File: config.mk
export PLATFORM = ihp-sg13g2
export DESIGN_NAME = status_update_unit
export DESIGN_NICKNAME = d
export VERILOG_FILES = /design/src/rtl/status_update_unit.sv
export SDC_FILE = /design/constraint.sdc
export NUM_CORES = 1
export LEC_CHECK = 0
export BUFFER_PORTS_ARGS = -buffer_cell sg13g2_buf_2
export CAP_MARGIN = 20
export CORE_MARGIN = 35
export CORE_UTILIZATION = 61
export DETAILED_ROUTE_END_ITERATION = 7
export PLACE_DENSITY = 0.85
export SETUP_SLACK_MARGIN = 0.1
export SKIP_CTS_REPAIR_TIMING = 1
export SLEW_MARGIN = 10
export SYNTH_ARGS = -nofsm -noshare
export SYNTH_HDL_FRONTEND = slang
export SYNTH_SLANG_ARGS = --single-unit
File: constraint.sdc
create_clock -name clk -period 3.7 [get_ports clk]
set_clock_uncertainty 0.2 [all_clocks]
set_input_delay 0.37 -clock clk [delete_from_list [all_inputs] [get_ports clk]]
set_output_delay 0.37 -clock clk [all_outputs]
set_load 0.02 [all_outputs]
File: src/rtl/status_update_unit.sv
// Write side of the instruction-cache status array: maintains use/valid bits on hits and
// refills, and picks the replacement victim on misses.
module status_update_unit #(
    parameter int ADDR_WIDTH  = 4,
    parameter int NUM_BLOCKS  = 4,
    parameter int BLOCK_WIDTH = 2,
    localparam int WAY_WIDTH  = (NUM_BLOCKS > 1) ? $clog2(NUM_BLOCKS) : 1,
    localparam int ROW_WIDTH  = NUM_BLOCKS * BLOCK_WIDTH
) (
    input  logic                  clk,
    input  logic                  arst_n,
    input  logic                  i_halt,
    input  logic                  i_sa_ready,
    input  logic [ADDR_WIDTH-1:0] i_addr,
    input  logic [ROW_WIDTH-1:0]  i_row,
    input  logic                  i_hit,
    input  logic [WAY_WIDTH-1:0]  i_hit_way,
    input  logic                  i_valid,
    input  logic                  i_fill_done,
    output logic                  o_ready,
    output logic [ADDR_WIDTH-1:0] o_w_addr,
    output logic [ROW_WIDTH-1:0]  o_w_data,
    output logic [NUM_BLOCKS-1:0] o_w_wmask,
    output logic                  o_w_valid,
    output logic [WAY_WIDTH-1:0]  o_victim_way,
    output logic                  o_victim_valid,
    output logic [1:0]            o_dbg_state
);

    localparam logic [1:0] ST_INIT      = 2'd0;
    localparam logic [1:0] ST_IDLE      = 2'd1;
    localparam logic [1:0] ST_WAIT_FILL = 2'd2;

    logic [1:0]            state;
    logic [ADDR_WIDTH-1:0] st_addr;
    logic [ROW_WIDTH-1:0]  st_row;
    logic [WAY_WIDTH-1:0]  st_way;

    logic                  accept;
    logic                  fill_fire;
    logic                  fwd_hit;
    logic [ROW_WIDTH-1:0]  eff_row;
    logic [WAY_WIDTH-1:0]  victim;
    logic                  victim_found;
    logic [ROW_WIDTH-1:0]  upd_row;
    logic [WAY_WIDTH-1:0]  upd_way;
    logic                  all_use;
    logic [ROW_WIDTH-1:0]  w_data;
    logic [NUM_BLOCKS-1:0] w_mask;

    // Handshake: a lookup transfers on any cycle where i_valid && o_ready && !i_halt;
    // o_ready depends only on state and i_sa_ready, never on i_valid.
    assign o_ready     = (state == ST_IDLE) && i_sa_ready;
    assign accept      = i_valid && o_ready && !i_halt;
    assign fill_fire   = (state == ST_WAIT_FILL) && i_fill_done && !i_halt;
    assign fwd_hit     = o_w_valid && (o_w_addr == i_addr);
    assign o_dbg_state = state;

    // The array read cannot yet see the write on the output registers, so merge it in.
    always_comb begin
        eff_row = i_row;
        for (int i = 0; i < NUM_BLOCKS; i++) begin
            if (fwd_hit && o_w_wmask[i]) begin
                eff_row[i*BLOCK_WIDTH +: BLOCK_WIDTH] = o_w_data[i*BLOCK_WIDTH +: BLOCK_WIDTH];
            end
        end
    end

    // Victim priority: first invalid way, then first unused way, else way 0.
    always_comb begin
        victim       = '0;
        victim_found = 1'b0;
        for (int i = 0; i < NUM_BLOCKS; i++) begin
            if (!victim_found && !eff_row[i*BLOCK_WIDTH+1]) begin
                victim       = WAY_WIDTH'(i);
                victim_found = 1'b1;
            end
        end
        for (int i = 0; i < NUM_BLOCKS; i++) begin
            if (!victim_found && !eff_row[i*BLOCK_WIDTH]) begin
                victim       = WAY_WIDTH'(i);
                victim_found = 1'b1;
            end
        end
    end

    // Shared write builder for hits and refills; a saturated use vector restarts at the touched way.
    always_comb begin
        upd_way = fill_fire ? st_way : i_hit_way;
        upd_row = fill_fire ? st_row : eff_row;
        for (int i = 0; i < NUM_BLOCKS; i++) begin
            if (WAY_WIDTH'(i) == upd_way) begin
                upd_row[i*BLOCK_WIDTH] = 1'b1;
                if (fill_fire) begin
                    upd_row[i*BLOCK_WIDTH+1] = 1'b1;
                end
            end
        end
        all_use = 1'b1;
        for (int i = 0; i < NUM_BLOCKS; i++) begin
            all_use = all_use & upd_row[i*BLOCK_WIDTH];
        end
        w_data = '0;
        w_mask = '0;
        for (int i = 0; i < NUM_BLOCKS; i++) begin
            if (all_use) begin
                w_data[i*BLOCK_WIDTH+1] = upd_row[i*BLOCK_WIDTH+1];
                w_data[i*BLOCK_WIDTH]   = (WAY_WIDTH'(i) == upd_way);
                w_mask[i]               = 1'b1;
            end else if (WAY_WIDTH'(i) == upd_way) begin
                w_data[i*BLOCK_WIDTH+1] = 1'b1;
                w_data[i*BLOCK_WIDTH]   = 1'b1;
                w_mask[i]               = 1'b1;
            end
        end
    end

    always_ff @(posedge clk or negedge arst_n) begin
        if (!arst_n) begin
            state          <= ST_INIT;
            st_addr        <= '0;
            st_row         <= '0;
            st_way         <= '0;
            o_w_addr       <= '0;
            o_w_data       <= '0;
            o_w_wmask      <= '0;
            o_w_valid      <= 1'b0;
            o_victim_way   <= '0;
            o_victim_valid <= 1'b0;
        end else if (!i_halt) begin
            o_w_valid      <= 1'b0;
            o_victim_valid <= 1'b0;
            case (state)
                ST_INIT: begin
                    if (i_sa_ready) state <= ST_IDLE;
                end
                ST_IDLE: begin
                    if (accept && i_hit) begin
                        o_w_addr  <= i_addr;
                        o_w_data  <= w_data;
                        o_w_wmask <= w_mask;
                        o_w_valid <= 1'b1;
                    end else if (accept) begin
                        o_victim_way   <= victim;
                        o_victim_valid <= 1'b1;
                        st_addr        <= i_addr;
                        st_row         <= eff_row;
                        st_way         <= victim;
                        state          <= ST_WAIT_FILL;
                    end
                end
                ST_WAIT_FILL: begin
                    if (fill_fire) begin
                        o_w_addr  <= st_addr;
                        o_w_data  <= w_data;
                        o_w_wmask <= w_mask;
                        o_w_valid <= 1'b1;
                        state     <= ST_IDLE;
                    end
                end
                default: state <= ST_INIT;
            endcase
        end
    end

endmodule

Yosys cells after proc, flatten, opt, wreduce, memory -nomap -nowiden
Index checks and enable logic that the tools add are counted.
- flip-flop bits (word level): 34
- input bits: 21
- output and inout port bits: 23
- equal/unequal tests: 11
- multiplexer cells: 64
- bitwise operators: 5
- reductions and logical operators: 38
- operator list (operator ; number):
    $mux W2 ; 27
    $mux W1 ; 25
    $mux W8 ; 3
    $logic_and A1 B1 Y1 ; 18
    $mux W4 ; 4
    $pmux W4 S2 ; 2
    $pmux W8 S2 ; 1
    $logic_not A1 Y1 ; 14
    $ne A2 B2 Y1 const B ; 4
    $reduce_and A4 Y1 ; 2
    $pmux W2 S3 ; 1
    $reduce_and A5 Y1 ; 1
    $eq A2 B2 Y1 const A ; 2
    $eq A4 B4 Y1 ; 1
    $logic_not A2 Y1 ; 2
    $and A1 B1 Y1 ; 3
    $eq A1 B2 Y1 const A ; 1
    $eq A2 B1 Y1 const B ; 1
    $eq A2 B2 Y1 const B ; 1
    $ne A2 B1 Y1 const B ; 1
    $not A1 Y1 ; 2
    $pmux W1 S2 ; 1
    $reduce_bool A2 Y1 ; 1

Longest topological paths before layout
- depth after elaboration: 25
- gate-level depth with buffers: 9
- gate-level depth less buffers: 7

Worst setup path before layout
No wires, ideal clock.
- path kind: input to register
- start point: input port i_addr[0]
- end point: register o_w_data[3]
- library setup time: 0.120 ns
- arrival time: 1.533 ns
- setup slack: 1.847 ns
- cell stages on the path: 7
- path buffers: 0
- path through: nand2b_1 -> nand4_1 -> nor3_1 -> mux2_2 -> a22oi_1 -> a21o_1 -> and4_1
- longest elaborated chain between the ends: 12
- RTL lines (element ; RTL line ; RTL):
    start: declaration ; 14 ; input logic [ADDR_WIDTH-1:0] i_addr,
    $eq A4 B4 Y1 * ; 56 ; assign fwd_hit = o_w_valid && (o_w_addr == i_addr);
    $logic_and A1 B1 Y1 * ; 56 ;
    $logic_and A1 B1 Y1 ; 63 ; if (fwd_hit && o_w_wmask[i]) begin
    $mux W2 ; 63 ;
    $mux W8 * ; 90 ; upd_row = fill_fire ? st_row : eff_row;
    $mux W2 ; 92 ; if (WAY_WIDTH'(i) == upd_way) begin
    $and A1 B1 Y1 (3 in a row) ; 101 ; all_use = all_use & upd_row[i*BLOCK_WIDTH];
    $mux W2 * ; 106 ; if (all_use) begin
    $mux W8, on equally long branches ; 153, 138 ;
    $pmux W8 S2 * ; 133 ; case (state)
    end signal: assignment ; 140 ; o_w_data <= w_data;
    end signal: assignment ; 155 ; o_w_data <= w_data;
    end: declaration ; 22 ; output logic [ROW_WIDTH-1:0] o_w_data,
Mark *: on every way between the ends. The rest lies on a longest branch, timed or not. The select of a mux whose other input is x is not followed.
A chain may end at the register's enable or synchronous reset.

Final worst setup path
- start point: register o_w_addr[2]
- end point: register o_w_data[7]
- longest elaborated chain between the ends: 12
- RTL lines (element ; RTL line ; RTL):
    start: declaration ; 21 ; output logic [ADDR_WIDTH-1:0] o_w_addr,
    start signal: assignment ; 139 ; o_w_addr <= i_addr;
    start signal: assignment ; 154 ; o_w_addr <= st_addr;
    $eq A4 B4 Y1 * ; 56 ;
    $logic_and A1 B1 Y1 * ; 56 ;
    $logic_and A1 B1 Y1 ; 63 ;
    $mux W2 ; 63 ;
    $mux W8 * ; 90 ;
    $mux W2 ; 92 ;
    $and A1 B1 Y1 (3 in a row) ; 101 ;
    $mux W2 * ; 106 ;
    $mux W8, on equally long branches ; 153, 138 ;
    $pmux W8 S2 * ; 133 ;
Marked as above.

==> impl_metrics.env <==
export IMPL_rsz0062_at_grt="no"
export IMPL_synth_fp_nets=268
export IMPL_numCtsBuffers=9
export IMPL_status="completed"
export IMPL_synth_largest_area_cell="dfrbpq_1"
export IMPL_max_cap_violations=0
export IMPL_first_pass_iters=4
export IMPL_finalHoldViolCount=0
export IMPL_coreArea_sq_um=6020
export IMPL_wl_metal2_mm=4.96
export IMPL_slew_headroom_pct=84.7
export IMPL_wirelength_mm=9.12
export IMPL_maxUsedRoutingLayer="Metal4"
export IMPL_synth_area_sq_um=3900
export IMPL_slew_viol_final=0
export IMPL_cp_required_ns=3.56
export IMPL_die_x_microns=150
export IMPL_synthToLayoutAreaGrowth_pct=15.2
export IMPL_viasPerCell=6.44
export IMPL_dp_hpwl_mm=7.43
export IMPL_worst_pin_slew_ns=0.384
export IMPL_crit_fanout=8
export IMPL_overflow=0
export IMPL_vias=2009
export IMPL_crit_path_top_delay_cell="nand4_1"
export IMPL_layout_worst_path_cycle_share_pct=54.2
export IMPL_antenna_cells=0
export IMPL_peakVddDrop_v=0.00237
export IMPL_critical_path_class="reg -> reg"
export IMPL_drc_errors=0
export IMPL_drive_gt1_share_pct=21.2
export IMPL_wl_per_cell_microns=29.2
export IMPL_grt_usage_pct=5.58
export IMPL_startpoint_type="flip-flop"
export IMPL_crit_path_end_kind="flip-flop"
export IMPL_finalPower_mw=1.38
export IMPL_nFillCells=290
export IMPL_synthTopCellsByArea="dfrbpq_1, mux2_1, o21ai_1"
export IMPL_path_cells="nand2b_1 -> nand4_1 -> nor3_2 -> mux2_2 -> a22oi_1 -> a21oi_1 -> a221oi_1"
export IMPL_row_count=20
export IMPL_synth_ff_type="dfrbpq_1"
export IMPL_nWellTaps=0
export IMPL_yosysSeqAreaShare_pct=42.7
export IMPL_clock_sinks=34
export IMPL_io_buffers=43
export IMPL_wl_metal4_microns=283
export IMPL_clkLatencyLatePin_ns=0.22
export IMPL_max_stage_delay_ns=0.34
export IMPL_fp_dieArea_sq_um=22500
export IMPL_io_pins=44
export IMPL_metal3_length_mm=3.88
export IMPL_grt_max_degree=9
export IMPL_synth_seq_cells=34
export IMPL_worstPathArrival_ns=1.87
export IMPL_hp_class="reg -> reg"
export IMPL_initial_core_util_pct=64.8
export IMPL_yosys_warnings=1
export IMPL_antenna_found_initial=0
export IMPL_pwr_density_cell_nw_per_um2=306
export IMPL_layout_nets=329
export IMPL_clockBufferDepth=2
export IMPL_final_core_util_pct=74.6
export IMPL_cts_clk_slew_worst_paths_ns=0.04
export IMPL_synth_top_area_share_pct=42.7
export IMPL_ant_nets=0
export IMPL_grt_pass1_vias=2024
export IMPL_die_h_microns=150
export IMPL_synthCells=247
export IMPL_setup_viol=0
export IMPL_cts_root_buf="buf_4"
export IMPL_grt_pass1_wl_mm=13.9
export IMPL_cts_tree="built"
export IMPL_fin_crit_ns=2.00
export IMPL_place_congestion=0.490
export IMPL_final_setup_tns_ns=0
export IMPL_yosysUniqueCellTypes=31
export IMPL_drv_fanout=0
export IMPL_p_leak_nw=117
export IMPL_dr_first_iter_drc_count=250
export IMPL_max_freq_ghz=0.499
export IMPL_syn_area_per_cell_sq_um=15.8
export IMPL_cts_max_level=3
-- worst max-delay path, delay by kind of cell, from the launching register on --
family,cells,cell delay (ns)
AO/OA/AOI/OAI,3,0.45
flip-flops,1,0.21
multiplexers,1,0.29
AND/OR/NAND/NOR,3,0.70
-- final timing paths --
kind / start / endpoint / slack [ns] / cells past startpoint
worst max-delay path: o_w_addr[2]$_DFFE_PN0P_ / o_w_data[7]$_DFFE_PN0P_ / 1.70 / 7
worst min-delay path: o_w_addr[3]$_DFFE_PN0P_ / o_w_addr[3]$_DFFE_PN0P_ / 0.11 / 2
worst max register to register: o_w_addr[2]$_DFFE_PN0P_ / o_w_data[7]$_DFFE_PN0P_ / 1.70 / 7
worst min register to register: o_w_addr[3]$_DFFE_PN0P_ / o_w_addr[3]$_DFFE_PN0P_ / 0.11 / 2
max in group asynchronous: arst_n / st_row[3]$_DFFE_PN0P_ / 2.58 / 3
min in group asynchronous: arst_n / o_w_data[5]$_DFFE_PN0P_ / 0.15 / 1
-- cell usage in the layout (no fill, tap or decap), types with 2 or more instances in the layout --
master / n
nor2_1: 18
dfrbpq_1: 34
inv_1: 20
nand3_1: 6
a221oi_1: 6
o21ai_1: 24
a21o_1: 7
a22oi_1: 4
nand2_1: 24
nor3_2: 3
nand4_1: 12
buf_4: 9
nor3_1: 2
nand2b_1: 10
nor4_1: 3
buf_2: 43
mux2_1: 19
nor2b_1: 9
a21oi_1: 16
mux2_2: 8
and2_1: 9
nand3b_1: 4
buf_1: 14
-- Yosys cell counts (all sizes together), types with 9 or more instances --
master  instances
a21oi          16
o21ai          24
and2            9
nor2b           9
mux2           27
nor2           18
inv            14
nand2b         11
nand2          25
nand4          12
dfrbpq         34
-- area by class of cell --
| cell class | instances | area [sq um] | area share [%] |
|---|---|---|---|
| clock inverter | 6 | 32.7 | 0.727 |
| clock buffer | 9 | 131 | 2.91 |
| inverter | 14 | 76.2 | 1.70 |
| timing repair buffer | 57 | 492 | 10.9 |
| sequential | 34 | 1670 | 37.1 |
| multi-input combinational | 192 | 2100 | 46.7 |
-- per-stage QoR --
step | worst slack (ns) | area, sq um | hold slack, ns | std cells
final | 1.70 | 4490 | 0.114 | 312
after global routing | 1.52 | 4490 | 0.134 | 312
after CTS | 1.69 | 4490 | 0.115 | 312
after detailed placement | 1.49 | 4330 | 0.104 | 297
after global placement | 1.57 | 4330 | 0.0924 | 297
after floorplan | 1.85 | 3900 | 0.0829 | 247
-- cell families after synthesis --
group | Yosys count | share of synthesized area [%]
AO/OA/AOI/OAI | 57 | 14.9
buffers and inverters | 21 | 3.54
AND/OR/NAND/NOR | 107 | 25.5
flip-flops | 34 | 42.7
multiplexers | 27 | 12.9
XOR/XNOR | 1 | 0.372
-- state kept, by name (all words and copies together), names as in the netlist --
register        count
o_dbg_state         2
st_row              8
o_w_valid           1
o_w_data            8
st_addr             4
o_victim_valid      1
o_w_addr            4
o_victim_way        2
o_w_wmask           4
-- metal layers --
layer | vias up | track usage (%)
Metal1 | 1040 | -
Metal2 | 910 | 14.5
Metal3 | 59 | 8.46
Metal4 | 0 | 0
Metal5 | - | 0
-- power by group --
| part | total, mW | switching (mW) | internal (mW) |
|---|---|---|---|
| clock network | 0.184 | 0.0897 | 0.0939 |
| logic | 0.389 | 0.214 | 0.175 |
| registers | 0.804 | 0.0877 | 0.716 |
No activity file was read; power rests on OpenSTA's default activity.
